`src/rtl/ula_seq.sv`:
```
// ula_seq: registered ALU with add/sub/logic ops, bit-serial shifts,
// Z/N/C/V flags and a start/done handshake.
`default_nettype none

module ula_seq #(
  parameter int WIDTH   = 11,
  parameter int SHAMT_W = 4
) (
  input  logic             clk,
  input  logic             rst_n,
  input  logic             start_i,
  input  logic [2:0]       operation_i,
  input  logic [WIDTH-1:0] operand1_i,
  input  logic [WIDTH-1:0] operand2_i,
  output logic             busy_o,
  output logic             done_o,
  output logic [WIDTH-1:0] result_o,
  output logic             z_o,
  output logic             n_o,
  output logic             c_o,
  output logic             v_o
);

  typedef enum logic {
    IDLE  = 1'b0,
    SHIFT = 1'b1
  } state_t;

  localparam logic [2:0] OP_ADD = 3'b000;
  localparam logic [2:0] OP_SUB = 3'b001;
  localparam logic [2:0] OP_AND = 3'b010;
  localparam logic [2:0] OP_OR  = 3'b011;
  localparam logic [2:0] OP_XOR = 3'b100;

  localparam logic [1:0] SH_SLL = 2'b01;
  localparam logic [1:0] SH_SRL = 2'b10;

  state_t             state_q, state_d;
  logic [SHAMT_W-1:0] cnt_q, cnt_d;
  logic [WIDTH-1:0]   work_q, work_d;
  logic [1:0]         sop_q, sop_d;
  logic [WIDTH-1:0]   result_q, result_d;
  logic               z_q, z_d, n_q, n_d, c_q, c_d, v_q, v_d;
  logic               done_q, done_d;

  logic [SHAMT_W-1:0] amt;
  logic               is_shift;
  logic [WIDTH:0]     sum;
  logic [WIDTH-1:0]   alu_res;
  logic               alu_c, alu_v;
  logic [WIDTH-1:0]   sh_res;
  logic               sh_c;

  assign amt      = operand2_i[SHAMT_W-1:0];
  assign is_shift = operation_i[2] & (operation_i[1] | operation_i[0]);

  // Single-cycle datapath; a shift by zero falls through to the default arm.
  always_comb begin
    sum     = '0;
    alu_res = operand1_i;
    alu_c   = 1'b0;
    alu_v   = 1'b0;
    case (operation_i)
      OP_ADD: begin
        sum     = {1'b0, operand1_i} + {1'b0, operand2_i};
        alu_res = sum[WIDTH-1:0];
        alu_c   = sum[WIDTH];
        alu_v   = (operand1_i[WIDTH-1] == operand2_i[WIDTH-1]) &&
                  (alu_res[WIDTH-1] != operand1_i[WIDTH-1]);
      end
      OP_SUB: begin
        sum     = {1'b0, operand1_i} + {1'b0, ~operand2_i} + {{WIDTH{1'b0}}, 1'b1};
        alu_res = sum[WIDTH-1:0];
        alu_c   = sum[WIDTH];
        alu_v   = (operand1_i[WIDTH-1] != operand2_i[WIDTH-1]) &&
                  (alu_res[WIDTH-1] != operand1_i[WIDTH-1]);
      end
      OP_AND:  alu_res = operand1_i & operand2_i;
      OP_OR:   alu_res = operand1_i | operand2_i;
      OP_XOR:  alu_res = operand1_i ^ operand2_i;
      default: alu_res = operand1_i;
    endcase
  end

  always_comb begin
    case (sop_q)
      SH_SLL: begin
        sh_res = {work_q[WIDTH-2:0], 1'b0};
        sh_c   = work_q[WIDTH-1];
      end
      SH_SRL: begin
        sh_res = {1'b0, work_q[WIDTH-1:1]};
        sh_c   = work_q[0];
      end
      default: begin
        sh_res = {work_q[WIDTH-1], work_q[WIDTH-1:1]};
        sh_c   = work_q[0];
      end
    endcase
  end

  always_comb begin
    state_d  = state_q;
    cnt_d    = cnt_q;
    work_d   = work_q;
    sop_d    = sop_q;
    result_d = result_q;
    z_d      = z_q;
    n_d      = n_q;
    c_d      = c_q;
    v_d      = v_q;
    done_d   = 1'b0;
    case (state_q)
      IDLE: begin
        if (start_i) begin
          if (is_shift && (amt != '0)) begin
            work_d  = operand1_i;
            cnt_d   = amt;
            sop_d   = operation_i[1:0];
            state_d = SHIFT;
          end else begin
            result_d = alu_res;
            z_d      = (alu_res == '0);
            n_d      = alu_res[WIDTH-1];
            c_d      = alu_c;
            v_d      = alu_v;
            done_d   = 1'b1;
          end
        end
      end
      SHIFT: begin
        work_d = sh_res;
        cnt_d  = cnt_q - SHAMT_W'(1);
        if (cnt_q == SHAMT_W'(1)) begin
          result_d = sh_res;
          z_d      = (sh_res == '0);
          n_d      = sh_res[WIDTH-1];
          c_d      = sh_c;
          v_d      = 1'b0;
          done_d   = 1'b1;
          state_d  = IDLE;
        end
      end
      default: state_d = IDLE;
    endcase
  end

  always_ff @(posedge clk or negedge rst_n) begin
    if (!rst_n) begin
      state_q  <= IDLE;
      cnt_q    <= '0;
      work_q   <= '0;
      sop_q    <= '0;
      result_q <= '0;
      z_q      <= 1'b0;
      n_q      <= 1'b0;
      c_q      <= 1'b0;
      v_q      <= 1'b0;
      done_q   <= 1'b0;
    end else begin
      state_q  <= state_d;
      cnt_q    <= cnt_d;
      work_q   <= work_d;
      sop_q    <= sop_d;
      result_q <= result_d;
      z_q      <= z_d;
      n_q      <= n_d;
      c_q      <= c_d;
      v_q      <= v_d;
      done_q   <= done_d;
    end
  end

  assign busy_o   = (state_q == SHIFT);
  assign done_o   = done_q;
  assign result_o = result_q;
  assign z_o      = z_q;
  assign n_o      = n_q;
  assign c_o      = c_q;
  assign v_o      = v_q;

endmodule

`default_nettype wire

```
`config.mk`:
```
export PLATFORM = asap7
export DESIGN_NAME = ula_seq
export DESIGN_NICKNAME = d
export VERILOG_FILES = /design/src/rtl/ula_seq.sv
export SDC_FILE = /design/constraint.sdc
export NUM_CORES = 1
export LEC_CHECK = 0
export BUFFER_PORTS_ARGS = -buffer_cell BUFx2_ASAP7_75t_R
export CORE_ASPECT_RATIO = 1.75
export CORE_MARGIN = 1
export CORE_UTILIZATION = 61
export CORNER = TC
export CTS_CLUSTER_DIAMETER = 15
export DETAILED_ROUTE_END_ITERATION = 6
export PLACE_DENSITY_LB_ADDON = 0.3
export SYNTH_ARGS = -nofsm -noshare
export SYNTH_HDL_FRONTEND = slang
export SYNTH_SLANG_ARGS = --single-unit
```
`constraint.sdc`:
```
# times in ps, capacitances in fF
create_clock -name clk -period 502 [get_ports clk]
set_clock_uncertainty 5 [all_clocks]
set_input_delay 50.2 -clock clk [delete_from_list [all_inputs] [get_ports clk]]
set_output_delay 50.2 -clock clk [all_outputs]
set_load 2 [all_outputs]
```
`asap7_excerpts/config.mk`:
```
# Some lines of asap7/config.mk
# A value set with ?= is a default, which the design's own settings replace.
export DONT_USE_CELLS          = *x1p*_ASAP7* *xp*_ASAP7*
export DONT_USE_CELLS          += SDF* ICG*
export IO_PLACER_H             ?= M4
export IO_PLACER_V             ?= M5
export MIN_ROUTING_LAYER       ?= M2
export MIN_CLK_ROUTING_LAYER   ?= M4
export MAX_ROUTING_LAYER       ?= M7
```
`asap7_excerpts/tech.lef`:
```
# Some lines of asap7/lef/asap7_tech_1x_201209.lef
LAYER M2
  TYPE ROUTING ;
  DIRECTION HORIZONTAL ;
  WIDTH 0.018 ;
  PITCH 0.045 0.036 ;
END M2
LAYER M3
  TYPE ROUTING ;
  DIRECTION VERTICAL ;
  PITCH 0.036 ;
  WIDTH 0.018 ;
END M3
LAYER M4
  TYPE ROUTING ;
  DIRECTION HORIZONTAL ;
  PITCH 0.048 ;
  WIDTH 0.024 ;
END M4
LAYER M5
  TYPE ROUTING ;
  DIRECTION VERTICAL ;
  PITCH 0.048 ;
  WIDTH 0.024 ;
END M5
LAYER M6
  TYPE ROUTING ;
  DIRECTION HORIZONTAL ;
  PITCH 0.064 ;
  WIDTH 0.032 ;
END M6
LAYER M7
  TYPE ROUTING ;
  DIRECTION VERTICAL ;
  PITCH 0.064 ;
  WIDTH 0.032 ;
  TYPE ROUTING ;
  DIRECTION VERTICAL ;
END M7
# Some lines of asap7/lef/asap7sc7p5t_28_R_1x_220121a.lef
SITE asap7sc7p5t
  CLASS CORE ;
  SIZE 0.054 BY 0.270 ;
END asap7sc7p5t
```
`asap7_excerpts/setRC.tcl`:
```
# Some lines of asap7/setRC.tcl
# kohm/um and fF/um, for estimates until the routed wires are extracted.
set_layer_rc -layer M2 -resistance 4.62311E-02 -capacitance 1.84542E-01
set_layer_rc -layer M3 -resistance 3.63251E-02 -capacitance 1.53955E-01
set_layer_rc -layer M4 -resistance 2.03083E-02 -capacitance 1.89434E-01
set_layer_rc -layer M5 -resistance 1.93005E-02 -capacitance 1.71593E-01
set_layer_rc -layer M6 -resistance 1.18619E-02 -capacitance 1.76146E-01
set_layer_rc -layer M7 -resistance 1.25311E-02 -capacitance 1.47030E-01
set_wire_rc -signal -resistance 3.23151E-02 -capacitance 1.73323E-01
set_wire_rc -clock -resistance 5.13971E-02 -capacitance 1.44549E-01
```
`asap7_excerpts/cells.lib`:
```
/* Excerpt of the cell library that the flow read, with its values unchanged. It holds, for a
   selection of cell families, the type with the most total area after synthesis of run 1. Some
   cells of the worst setup path after layout of run 1 are included. Some of that path's arcs have
   their delay table, in full. Of an arc's conditions, only those that set its delay on the path are
   kept. All files have the units and conditions of the first. Everything else is left out. */
/* asap7/lib/NLDM/asap7sc7p5t_AO_RVT_TT_nldm_211120.lib.gz */
library (asap7sc7p5t_AO_RVT_TT_nldm_211120) {
  delay_model : table_lookup;
  capacitive_load_unit (1,ff);
  leakage_power_unit : "1pW";
  time_unit : "1ps";
  voltage_unit : "1V";
  nom_temperature : 25;
  nom_voltage : 0.7;
  operating_conditions (PVT_0P7V_25C) {
    process : 1;
    temperature : 25;
    voltage : 0.7;
  }
  cell (AO21x1_ASAP7_75t_R) {
    area : 0.08748;
    leakage_power () {
      value : 121.333;
    }
    pin (Y) {
      direction : output;
      function : "(A1 * A2) + (B)";
      max_capacitance : 46.08;
    }
    pin (A1) {
      direction : input;
      capacitance : 0.556025;
    }
    pin (A2) {
      direction : input;
      capacitance : 0.57002;
    }
    pin (B) {
      direction : input;
      capacitance : 0.570737;
    }
  }
}
/* asap7/lib/NLDM/asap7sc7p5t_INVBUF_RVT_TT_nldm_220122.lib.gz */
library (asap7sc7p5t_INVBUF_RVT_TT_nldm_211120) {
  lu_table_template (delay_template_7x7_x1) {
    variable_1 : input_net_transition;
    variable_2 : total_output_net_capacitance;
  }
  cell (BUFx2_ASAP7_75t_R) {
    area : 0.0729;
    pin (Y) {
      direction : output;
      function : "A";
      max_capacitance : 92.16;
      timing () {
        related_pin : "A";
        timing_sense : positive_unate;
        timing_type : combinational;
        cell_fall (delay_template_7x7_x1) {
          index_1 ("5, 10, 20, 40, 80, 160, 320");
          index_2 ("1.44, 2.88, 5.76, 11.52, 23.04, 46.08, 92.16");
          values ( \
            "18.469, 21.5177, 26.7805, 36.4587, 55.2937, 92.8053, 167.651", \
            "20.1543, 23.2247, 28.4881, 38.1668, 57.0363, 94.5265, 169.396", \
            "23.8343, 26.8191, 32.0155, 41.7962, 60.6564, 98.2173, 173.081", \
            "30.2713, 33.4216, 38.7057, 48.4234, 67.1997, 104.667, 179.54", \
            "39.1506, 42.5447, 48.1008, 57.9234, 76.8625, 114.324, 189.127", \
            "51.4428, 55.2048, 61.1634, 71.2342, 90.1515, 127.804, 202.553", \
            "67.8243, 72.1925, 78.8022, 89.4095, 108.375, 145.638, 220.33" \
          );
        }
      }
    }
    pin (A) {
      direction : input;
      capacitance : 0.534279;
    }
  }
  cell (INVx1_ASAP7_75t_R) {
    area : 0.04374;
    leakage_power () {
      value : 51.1588;
    }
    pin (Y) {
      direction : output;
      function : "!A";
      max_capacitance : 46.08;
      timing () {
        related_pin : "A";
        timing_sense : negative_unate;
        timing_type : combinational;
        cell_fall (delay_template_7x7_x1) {
          index_1 ("5, 10, 20, 40, 80, 160, 320");
          index_2 ("0.72, 1.44, 2.88, 5.76, 11.52, 23.04, 46.08");
          values ( \
            "6.00518, 8.39622, 13.0781, 22.4237, 41.1426, 78.379, 153.031", \
            "7.71302, 10.1596, 14.8368, 24.1492, 42.761, 80.0613, 154.617", \
            "10.1061, 13.3743, 18.4017, 27.697, 46.399, 83.5346, 158.105", \
            "13.269, 17.8226, 24.5832, 35.049, 53.655, 90.7296, 165.181", \
            "17.3575, 23.7179, 33.1966, 47.1425, 68.0362, 105.158, 179.514", \
            "22.5185, 31.2389, 44.3655, 63.7283, 92.1292, 134.491, 208.906", \
            "28.6074, 40.4989, 58.5851, 85.3283, 124.678, 182.428, 267.697" \
          );
        }
      }
    }
    pin (A) {
      direction : input;
      capacitance : 0.619928;
    }
  }
}
/* asap7/lib/NLDM/asap7sc7p5t_OA_RVT_TT_nldm_211120.lib.gz */
library (asap7sc7p5t_OA_RVT_TT_nldm_211120) {
  lu_table_template (delay_template_7x7_x1) {
    variable_1 : input_net_transition;
    variable_2 : total_output_net_capacitance;
  }
  cell (OA211x2_ASAP7_75t_R) {
    area : 0.11664;
    leakage_power () {
      value : 158.446;
    }
    pin (Y) {
      direction : output;
      function : "(A1 * B * C) + (A2 * B * C)";
      max_capacitance : 92.16;
      timing () {
        related_pin : "B";
        timing_sense : positive_unate;
        timing_type : combinational;
        when : "(A1 * A2 * C)";
        cell_fall (delay_template_7x7_x1) {
          index_1 ("5, 10, 20, 40, 80, 160, 320");
          index_2 ("1.44, 2.88, 5.76, 11.52, 23.04, 46.08, 92.16");
          values ( \
            "35.09, 39.0991, 45.5272, 56.2338, 75.6081, 113.393, 188.486", \
            "36.8354, 40.8781, 47.2683, 57.9714, 77.4708, 115.231, 190.341", \
            "40.1358, 44.159, 50.5925, 61.3056, 80.8182, 118.601, 193.693", \
            "47.7278, 51.6978, 58.1822, 68.9126, 88.4301, 126.244, 201.343", \
            "61.6576, 65.7377, 72.195, 82.9658, 102.491, 140.269, 215.308", \
            "82.877, 87.5061, 94.5731, 105.796, 125.486, 163.275, 238.28", \
            "113.474, 118.779, 126.622, 138.773, 158.961, 196.839, 271.905" \
          );
        }
      }
    }
    pin (A1) {
      direction : input;
      capacitance : 0.488092;
    }
    pin (A2) {
      direction : input;
      capacitance : 0.516908;
    }
    pin (B) {
      direction : input;
      capacitance : 0.393812;
    }
    pin (C) {
      direction : input;
      capacitance : 0.404454;
    }
  }
}
/* asap7/lib/NLDM/asap7sc7p5t_SEQ_RVT_TT_nldm_220123.lib */
library (asap7sc7p5t_SEQ_RVT_TT_nldm_220123) {
  cell (DFFASRHQNx1_ASAP7_75t_R) {
    area : 0.37908;
    leakage_power () {
      value : 288.555;
    }
    pin (QN) {
      direction : output;
      function : "IQN";
      max_capacitance : 46.08;
    }
    pin (CLK) {
      direction : input;
      capacitance : 0.462899;
    }
    pin (D) {
      direction : input;
      capacitance : 0.561679;
    }
    pin (RESETN) {
      direction : input;
      capacitance : 0.73979;
    }
    pin (SETN) {
      direction : input;
      capacitance : 1.07945;
    }
    ff (IQN,IQNN) {
      clear : "!SETN";
      clocked_on : "CLK";
      next_state : "!D";
      preset : "!RESETN";
    }
  }
}
/* asap7/lib/NLDM/asap7sc7p5t_SIMPLE_RVT_TT_nldm_211120.lib.gz */
library (asap7sc7p5t_SIMPLE_RVT_TT_nldm_211120) {
  cell (NAND2x1_ASAP7_75t_R) {
    area : 0.08748;
    leakage_power () {
      value : 91.2355;
    }
    pin (Y) {
      direction : output;
      function : "(!A) + (!B)";
      max_capacitance : 46.08;
    }
    pin (A) {
      direction : input;
      capacitance : 0.990183;
    }
    pin (B) {
      direction : input;
      capacitance : 0.990331;
    }
  }
}
```
======== Cells and area after synthesis of run 1, for the excerpt's cell types ========
instances and area
  cell              count  total area (um2)
  DFFASRHQNx1       33     12.510
  AO21x1            56     4.899
  NAND2x1           32     2.799
  INVx1             62     2.712
  OA211x2           23     2.683
  BUFx2             25     1.822
  other types (36)  253    29.452
  total             484    56.877

======== Worst setup path after layout of run 1, arc by arc ========
With extracted wires. A load is pins plus wire; the timer also models wire resistance, so a delay can differ from the table's value at that load.
start of the path
  kind .................................... input to register
  input arrival ........................... 50.2 ps
arc by arc
  cell      arc        edge in and out  wire delay to the input (ps)  input transition (ps)  fanout  load capacitance (fF)  cell delay (ps)
  BUFx2     A to Y     fall to fall     0.0                           0.1                    4       3.01                   20.0
  AND2x2    B to Y     fall to fall     0.2                           15.1                   2       2.71                   25.2
  FAx1      CI to CON  fall to rise     0.3                           14.4                   1       0.83                   22.3
  INVx1     A to Y     rise to fall     0.1                           38.8                   2       2.69                   23.3
  MAJx2     C to Y     fall to fall     0.2                           27.1                   1       1.06                   32.5
  MAJx2     C to Y     fall to fall     0.1                           11.8                   5       3.67                   34.1
  AO221x1   B2 to Y    fall to fall     0.7                           21.4                   3       3.19                   42.6
  MAJx2     C to Y     fall to fall     0.2                           29.2                   1       1.03                   33.0
  OAI21x1   A2 to Y    fall to rise     0.1                           11.3                   3       3.47                   22.7
  FAx1      CI to SN   rise to rise     0.3                           37.6                   1       0.87                   46.3
  AO21x1    A2 to Y    rise to rise     0.1                           41.0                   1       0.95                   26.4
  AOI221x1  B1 to Y    rise to fall     0.1                           13.6                   2       1.15                   18.2
  OA211x2   B to Y     fall to fall     0.1                           33.0                   1       1.03                   43.9
  NOR2x1    A to Y     fall to rise     0.0                           13.9                   1       0.69                   11.9
at the end point
  arrival ................................. 455.1 ps
  required time ........................... 534.4 ps
  path slack .............................. 79.3 ps

==> results.sh, run 1 <==
export IMPL_timing_rr_end="z_o"
export IMPL_postCtsSetupBuffers=0
export IMPL_netlist_instances=484
export IMPL_peakVddDrop_mv=1.801
export IMPL_outcome="completed"
export IMPL_diodes=0
export IMPL_cts_resized_gates=0
export IMPL_grt_ovfl_total=0
export IMPL_yosysWarningCount=1
export IMPL_nNetsFinal=572
export IMPL_clock_sinks=33
export IMPL_r2r_start="busy_o"
export IMPL_cts_root_buf="BUFx4"
export IMPL_worstMarginPinSlew_ps=167.2
export IMPL_cp_start_kind="primary input"
export IMPL_crit_arrival_ps=455
export IMPL_synth_seq_area_share_pct=21.99
export IMPL_place_inst=627
export IMPL_drive_gt1_share_pct=34.20
export IMPL_finalWeightedCongestion=0.5897
export IMPL_clk_latency_ps=56
export IMPL_final_common_cell="INVx1"
export IMPL_path_clk_slew_ps=20
export IMPL_initial_core_util_pct=61.94
export IMPL_grt_pass1_vias=4536
export IMPL_ios=45
export IMPL_finalSetupViolCount=0
export IMPL_setup_tns_ps=0
export IMPL_wl_per_cell_um=2.058
export IMPL_path_max_fanout=5
export IMPL_cts_tree="done"
export IMPL_critical_path_class="primary input to register"
export IMPL_maxCapViolCount=0
export IMPL_avgViaCountPerCell=7.348
export IMPL_period_needed_ps=422.7
export IMPL_reg2reg_slack_ps=129
export IMPL_area_delta_synth_final_pct=10.71
export IMPL_cp_data_required_time_ps=534
export IMPL_syn_area_per_cell_um2=0.1175
export IMPL_drc_errors=0
export IMPL_fmax_mhz=2366
export IMPL_final_cell_mix="62 x INVx1, 56 x AO21x1, 45 x BUFx2"
export IMPL_fp_dieArea_um2=137.4
export IMPL_fill_cells=540
export IMPL_utilization_pct=68.58
export IMPL_grt_pass1_wl_um=2104
export IMPL_synth_largest_area_cell="DFFASRHQNx1"
export IMPL_core_area_um2=91.82
export IMPL_cts_buffers=5
export IMPL_htree_levels=2
export IMPL_dp_hpwl_um=1055
export IMPL_synth_area_um2=56.88
export IMPL_worst_hold_path_type="primary input to asynchronous set/reset pin"
export IMPL_hold_buffers=0
export IMPL_die_w_um=9.299
export IMPL_finalPower_mw=0.5423
export IMPL_grt_max_degree=34
export IMPL_fin_crit_sh_pct=84.20
export IMPL_rsz0062_at_grt="false"
export IMPL_layoutNonFillerInstCount=635
export IMPL_max_slew_margin_pct=47.74
export IMPL_postRouteAntennaNets=0
export IMPL_firstDrtPassIters=4
export IMPL_numPortBuffers=44
export IMPL_grt_util_all_layers_pct=11.96
export IMPL_register_area_um2=12.51
export IMPL_power_density_nw_per_um2=8613
export IMPL_row_count=47
export IMPL_report_final_hold_viol_count=0
export IMPL_drtIter0Drc=110
export IMPL_rr_worst_depth=7
export IMPL_multi_input_area_um2=38.53
export IMPL_p_leak_nw=41.50
export IMPL_routed_via_count=4666
export IMPL_synth_top_cell_area_share_pct=21.99
export IMPL_netlist_top_cells_area="DFFASRHQNx1 22%, AO21x1 8.6%, NAND2x1 4.9%"
export IMPL_drt_total_wl_um=1307
export IMPL_drv_slew=0
export IMPL_cp_end_kind="register"
export IMPL_ys_ff_latch=33
export IMPL_ys_types=42
export IMPL_dieHeight_um=14.77
export IMPL_cts_buffer_depth=2
routing by layer:
metal,vias to the layer above,wire length [um],global-route usage [%]
M3,297,751,28.96
M6,0,0,0
M2,2529,372,21.62
M4,54,116,1.925
M1,1786,-,-
M7,-,0,0
M5,0,67,4.794
power by group:
| group | internal (mW) | switching, mW | total [mW] | leakage (nW) |
|---|---|---|---|---|
| Clock | 0.0273 | 0.0265 | 0.0539 | 0.981 |
| Combinational | 0.164 | 0.160 | 0.324 | 34.9 |
| Sequential | 0.130 | 0.0352 | 0.165 | 5.64 |
| Total | 0.321 | 0.222 | 0.542 | 41.5 |
cells in the mapped netlist:
cell          n
AND2x2       18
AND3x1       23
AND4x1        7
AND5x1        3
AO211x2       1
AO21x1       56
AO221x1      17
AO222x2       3
AO22x1        6
AO31x2        4
AO32x1        7
AOI211x1      2
AOI21x1       6
AOI221x1      2
AOI22x1       3
BUFx2        25
BUFx3         8
BUFx4f        1
BUFx6f        1
DFFASRHQNx1  33
FAx1          4
INVx1        62
INVx2         5
MAJx2        12
NAND2x1      32
NAND3x1       2
NOR2x1       23
NOR2x2        2
NOR3x1        2
OA211x2      23
OA21x2       26
OA222x2       1
OA22x2        1
OA31x2        3
OAI21x1      10
OAI22x1       1
OR2x2         8
OR3x1        19
OR4x1         3
TIEHIx1       1
XNOR2x2      14
XOR2x2        4
stage by stage:
stage               setup WS, ps  hold slack, ps  instance area, um2
floorplan                  40.95           24.04               58.28
global placement           32.57           52.92               62.14
finish                     79.30           10.32               62.97
CTS                        82.59           11.59               62.97
detailed placement         24.71           53.61               62.14
global route               70.78           11.38               62.97
critical path: stages:
cell	delay (ps)
BUFx2	20
AND2x2	25
FAx1	22
INVx1	23
MAJx2	33
MAJx2	34
AO221x1	43
MAJx2	33
OAI21x1	23
FAx1	46
AO21x1	26
AOI221x1	18
OA211x2	44
NOR2x1	12
registers in the layout, indices dropped and copies added, names as in the netlist:
name and count:
work_q 11, busy_o 1, result_o 11, cnt_q 4
done_o 1, sop_q 2, z_o 1, c_o 1
v_o 1
worst max-delay path by stage:
stage             startpoint      endpoint  cells after the start
6_report       operand1_i[0]  result_o[10]                     14
5_1_grt        operand1_i[0]  result_o[10]                     14
4_1_cts        operand1_i[0]  result_o[10]                     14
3_5_place_dp   operand1_i[0]  result_o[10]                     14
3_3_place_gp   operand1_i[0]  result_o[10]                     14
2_1_floorplan  operand2_i[0]  result_o[10]                     14
cell type report:
type                    instances  area share [%]
multi-input cells             348           61.19
flip-flops and latches         33           19.87
repair buffers                 52           6.205
inverters                      67           4.770
well taps                      94           4.353
tie cells                      33           2.292
clock buffers                   7           1.204
clock inverters                 1          0.1158
cell families (layout without fill, tap and decap cells):
logic type,Yosys count,in the layout,share of synthesized area (%)
other,1,33,0.07690
AND/OR/NAND/NOR,142,142,22.97
adder cells (fa/ha/maj),16,16,4.204
XOR/XNOR,18,18,5.076
buffers and inverters,102,127,10.18
flip-flops,33,33,21.99
AO/OA/AOI/OAI,172,172,35.50
No activity file was read; power rests on OpenSTA's default activity.
==> run 2: changes to the inputs <==
clock period = 430 ps   (was 502 ps; I/O delays follow)
==> run 2 against run 1 <==
Global-route usage hardly changed. Via count is 3.0% higher. Clock-buffer cell count stayed put. Wire length is 0.92% higher. Combinational power is 22% higher. Sequential power is 12% higher. Utilization is 2.2 points higher.
==> results.sh, run 2 (same netlist as run 1, synthesis figures left out) <==
export IMPL_max_slew_margin_pct=54.04
export IMPL_cp_data_required_time_ps=462
export IMPL_report_final_hold_viol_count=0
export IMPL_nNetsFinal=594
export IMPL_worstMarginPinSlew_ps=147.1
export IMPL_path_max_fanout=3
export IMPL_fin_crit_sh_pct=90.54
export IMPL_power_density_nw_per_um2=9841
export IMPL_critical_path_class="primary input to register"
export IMPL_clock_sinks=33
export IMPL_place_ws_ps=-15.31
export IMPL_grt_ovfl_total=0
export IMPL_reg2reg_slack_ps=83
export IMPL_drive_gt1_share_pct=36.65
export IMPL_cts_tree="done"
export IMPL_cts_buffer_depth=2
export IMPL_final_cell_mix="62 x INVx1, 56 x AO21x1, 45 x BUFx2"
export IMPL_crit_arrival_ps=421
export IMPL_dp_hpwl_um=1093
export IMPL_grt_pass1_wl_um=2109
export IMPL_cts_root_buf="BUFx4"
export IMPL_avgViaCountPerCell=7.328
export IMPL_drv_slew=0
export IMPL_routedLengthm2_um=369
export IMPL_p_leak_nw=44.11
export IMPL_rsz0062_at_grt="false"
export IMPL_row_count=47
export IMPL_cp_start_kind="primary input"
export IMPL_postCtsSetupBuffers=0
export IMPL_numPortBuffers=44
export IMPL_core_area_um2=91.82
export IMPL_hold_buffers=0
export IMPL_drtIter0Drc=113
export IMPL_firstDrtPassIters=4
export IMPL_finalSetupViolCount=0
export IMPL_cp_end_kind="register"
export IMPL_postRouteAntennaNets=0
export IMPL_wl_m4_um=116
export IMPL_place_area_um2=64.24
export IMPL_worst_hold_path_type="primary input to asynchronous set/reset pin"
export IMPL_utilization_pct=70.78
export IMPL_grt_max_degree=34
export IMPL_final_common_cell="INVx1"
export IMPL_r2r_start="busy_o"
export IMPL_routed_via_count=4807
export IMPL_initial_core_util_pct=61.94
export IMPL_cts_resized_gates=0
export IMPL_ios=45
export IMPL_maxCapViolCount=0
export IMPL_clk_latency_ps=54
export IMPL_cts_buffers=5
export IMPL_outcome="completed"
export IMPL_diodes=0
export IMPL_dieHeight_um=14.77
export IMPL_period_needed_ps=389.3
export IMPL_peakVddDrop_mv=2.128
export IMPL_drt_total_wl_um=1319
export IMPL_wl_per_cell_um=2.011
export IMPL_rr_worst_depth=8
export IMPL_fin_hold_ws_ps=3.808
export IMPL_timing_rr_end="z_o"
export IMPL_fmax_mhz=2569
export IMPL_setup_ws_ps=40.70
export IMPL_grt_util_all_layers_pct=11.94
export IMPL_die_w_um=9.299
export IMPL_drc_errors=0
export IMPL_fill_cells=523
export IMPL_area_delta_synth_final_pct=14.28
export IMPL_path_clk_slew_ps=19
export IMPL_m3_length_um=765
export IMPL_grt_pass1_vias=4607
export IMPL_htree_levels=2
export IMPL_fp_dieArea_um2=137.4
export IMPL_finalWeightedCongestion=0.6493
export IMPL_final_cell_area_um2=65.00
run 2: cell types whose count changed in the layout (fill, tap and decap cells not counted):
cell / change
AND2x2: -1
AND2x4: +1
BUFx3: +20
BUFx6f: +2
INVx3: -1
run 2: worst max path at each step:
| stage | startpoint | endpoint | slack (ps) | cells after the start |
|---|---|---|---|---|
| 2_1_floorplan | operand2_i[0] | result_o[10] | -3 | 14 |
| 3_3_place_gp | operand1_i[0] | result_o[9] | -12 | 13 |
| 3_5_place_dp | operand1_i[0] | result_o[10] | -15 | 14 |
| 4_1_cts | operand1_i[0] | result_o[10] | 42 | 14 |
| 5_1_grt | operand1_i[0] | result_o[10] | 33 | 14 |
| 6_report | operand1_i[0] | result_o[10] | 41 | 14 |
run 2: per-layer routing:
metal / part of all wire, % / track usage [%] / vias to the layer above
M7: 0 / 0 / -
M6: 0 / 0 / 0
M5: 5.2 / 5.040 / 0
M4: 8.8 / 1.303 / 52
M3: 58 / 29.78 / 344
M2: 28 / 20.89 / 2582
M1: - / - / 1829
run 2: critical path, cell delays in order:
cell      delay, ps
BUFx2            18
AND2x4           22
FAx1             22
INVx1            25
MAJx2            35
MAJx2            28
AO221x1          34
MAJx2            30
OAI21x1          25
FAx1             41
AO21x1           24
AOI221x1         18
OA211x2          46
NOR2x1           10
run 2: where the power goes:
group	switching [mW]	total [mW]	internal, mW	leakage (nW)
Clock	0.0284	0.0594	0.0310	0.904
Combinational	0.196	0.395	0.199	37.6
Sequential	0.0341	0.185	0.151	5.64
Total	0.258	0.640	0.381	44.1
run 2: per-stage QoR:
stage | power, mW | setup TNS, ps | instances
after floorplan | 0.5104 | -2.526 | 516
after global placement | 0.5742 | -27.38 | 649
after detailed placement | 0.5787 | -42.61 | 649
after CTS | 0.6373 | 0 | 656
after global routing | 0.6622 | 0 | 656
final | 0.6396 | 0 | 656
run 2: final cells by class:
cell class	count	area [um2]	area share, %
Inverter	67	3.003	4.621
Tap cell	94	2.741	4.217
Multi-Input combinational cell	348	38.59	59.38
Timing Repair Buffer	74	5.949	9.152
Clock buffer	7	0.7582	1.166
Sequential cell	33	12.51	19.25
Tie cell	33	1.443	2.221
==> run 3: changes to the inputs <==
--- a/config.mk
+++ b/config.mk
@@ -6,11 +6,11 @@
 export NUM_CORES = 1
 export LEC_CHECK = 0
-export BUFFER_PORTS_ARGS = -buffer_cell BUFx2_ASAP7_75t_R
 export CORE_ASPECT_RATIO = 1.75
 export CORE_MARGIN = 1
-export CORE_UTILIZATION = 61
+export CORE_UTILIZATION = 65
 export CORNER = TC
 export CTS_CLUSTER_DIAMETER = 15
 export DETAILED_ROUTE_END_ITERATION = 6
+export DONT_BUFFER_PORTS = 1
 export PLACE_DENSITY_LB_ADDON = 0.3
 export SYNTH_ARGS = -nofsm -noshare
--- a/constraint.sdc
+++ b/constraint.sdc
@@ -4,3 +4,3 @@
 set_input_delay 43 -clock clk [delete_from_list [all_inputs] [get_ports clk]]
 set_output_delay 43 -clock clk [all_outputs]
-set_load 2 [all_outputs]
+set_load 5 [all_outputs]
==> run 3 against run 2 <==
Global-route usage rose by 0.71 points. Sequential share of layout area up 1.2 points. Sequential power decreased by 3%. Worst hold slack got worse by 1.9 ps. Maximum frequency is 4.4% higher. Final area shrank 5.7%.
==> results.sh, run 3 (same netlist as run 1, synthesis figures left out) <==
export IMPL_worst_hold_path_type="primary input to register"
export IMPL_top_usage_layer="M3"
export IMPL_cp_end_kind="register"
export IMPL_cts_tree="done"
export IMPL_power_density_nw_per_um2=10470
export IMPL_nNetsFinal=547
export IMPL_fin_hold_ws_ps=1.923
export IMPL_fill_cells=490
export IMPL_clk_latency_ps=55
export IMPL_grt_m2_usage_pct=23.46
export IMPL_p_int_mw=0.3732
export IMPL_fmax_mhz=2682
export IMPL_postRouteAntennaNets=0
export IMPL_drive_gt1_share_pct=31.01
export IMPL_register_area_um2=12.51
export IMPL_finalSetupViolCount=0
export IMPL_layoutNonFillerInstCount=606
export IMPL_max_slew_margin_pct=48.93
export IMPL_netSwitchingPower_mw=0.2684
export IMPL_hold_buffers=17
export IMPL_diodes=0
export IMPL_critical_path_class="primary input to register"
export IMPL_dieHeight_um=14.37
export IMPL_grt_pass1_wl_um=2096
export IMPL_rsz0062_at_grt="false"
export IMPL_ios=45
export IMPL_cts_buffer_depth=2
export IMPL_drc_errors=0
export IMPL_outcome="completed"
export IMPL_initial_core_util_pct=66.68
export IMPL_peakVddDrop_mv=2.852
export IMPL_drt_total_wl_um=1339
export IMPL_place_inst=580
export IMPL_crit_arrival_ps=405
export IMPL_grt_use_m4_pct=2.196
export IMPL_grt_max_degree=34
export IMPL_row_count=45
export IMPL_numPortBuffers=0
export IMPL_htree_levels=2
export IMPL_avgViaCountPerCell=7.777
export IMPL_final_cell_mix="62 x INVx1, 56 x AO21x1, 33 x DFFASRHQNx1, 33 x TIEHIx1, 32 x NAND2x1"
export IMPL_grt_util_all_layers_pct=12.65
export IMPL_fp_dieArea_um2=130.4
export IMPL_fin_crit_sh_pct=86.71
export IMPL_grt_pass1_vias=4279
export IMPL_clkPwrFrac_pct=11.4
export IMPL_wl_per_cell_um=2.210
export IMPL_combPwrFrac_pct=60.6
export IMPL_finalWeightedCongestion=0.5769
export IMPL_swShare_pct=41.83
export IMPL_final_common_cell="INVx1"
export IMPL_firstDrtPassIters=4
export IMPL_cp_start_kind="primary input"
export IMPL_die_w_um=9.071
export IMPL_drtIter0Drc=95
export IMPL_dp_hpwl_um=1038
export IMPL_cp_data_required_time_ps=462
export IMPL_p_leak_nw=39.96
export IMPL_p_seq_share_pct=28.0
export IMPL_clock_sinks=33
export IMPL_drv_slew=0
export IMPL_path_clk_slew_ps=21
export IMPL_core_area_um2=85.29
export IMPL_postCtsSetupBuffers=0
export IMPL_routed_via_count=4713
export IMPL_cts_resized_gates=0
export IMPL_maxCapViolCount=0
export IMPL_grt_util_m3_pct=30.75
export IMPL_cts_buffers=5
export IMPL_worstMarginPinSlew_ps=163.4
export IMPL_path_max_fanout=5
export IMPL_multi_input_area_um2=38.59
export IMPL_grt_ovfl_total=0
export IMPL_cts_root_buf="BUFx4"
export IMPL_area_delta_synth_final_pct=7.715
export IMPL_period_needed_ps=372.8
export IMPL_report_final_hold_viol_count=0
[run 3: cell types whose count changed in the layout (fill, tap and decap cells not counted), sizes merged]
cell | before | now
BUF | 81 | 35
[run 3: power by group through the flow]
stage          Sequential, mW  Combinational [mW]  Clock (mW)
2_1_floorplan           0.179               0.356           0
3_3_place_gp            0.182               0.374           0
3_5_place_dp            0.182               0.378           0
4_1_cts                 0.180               0.385      0.0731
5_1_grt                 0.182               0.402      0.0757
6_report                0.180               0.389      0.0733
[run 3: critical path: stages]
cell	delay, ps
AND2x4	18
FAx1	21
INVx1	23
MAJx2	34
MAJx2	33
AO221x1	35
MAJx2	29
OAI21x1	24
FAx1	44
AO21x1	24
AOI221x1	18
OA211x2	46
NOR2x1	10
[run 3: final timing paths]
check                                   start            to  slack (ps)  cells after the start
worst max-delay path            operand1_i[0]  result_o[10]          57                     13
worst min-delay path            operand2_i[1]      cnt_q[1]           2                      2
worst max register to register         busy_o           z_o          94                      7
worst min register to register    result_o[7]   result_o[7]          52                      1
max in group asynchronous               rst_n      cnt_q[2]         386                      1
min in group asynchronous               rst_n   result_o[3]           6                      1
[run 3: cell type report]
class | count | share of cell area, %
clock buffers | 8 | 1.618
inverters | 67 | 4.902
multi-input cells | 348 | 62.99
flip-flops and latches | 33 | 20.42
well taps | 90 | 4.284
tie cells | 33 | 2.356
repair buffers | 27 | 3.427
[run 3: stage by stage]
stage	total power [mW]	instance area (um2)	setup TNS, ps	utilization, %	setup slack (ps)
after floorplan	0.5344	58.52	-2.526	-	-2.526
after global placement	0.5555	58.96	0	69.13	7.667
after detailed placement	0.5609	58.96	0	69.13	2.056
final	0.6417	61.27	0	71.83	57.16
after global routing	0.6597	61.27	0	71.83	48.10
after CTS	0.6375	61.19	0	71.74	59.19
[run 3: metal layers]
layer	part of all wire [%]	vias to the layer above	routed length (um)
M7	0	-	0
M6	0	0	0
M5	3.7	0	49
M4	11	50	145
M3	59	377	793
M2	26	2550	350
M1	-	1736	-
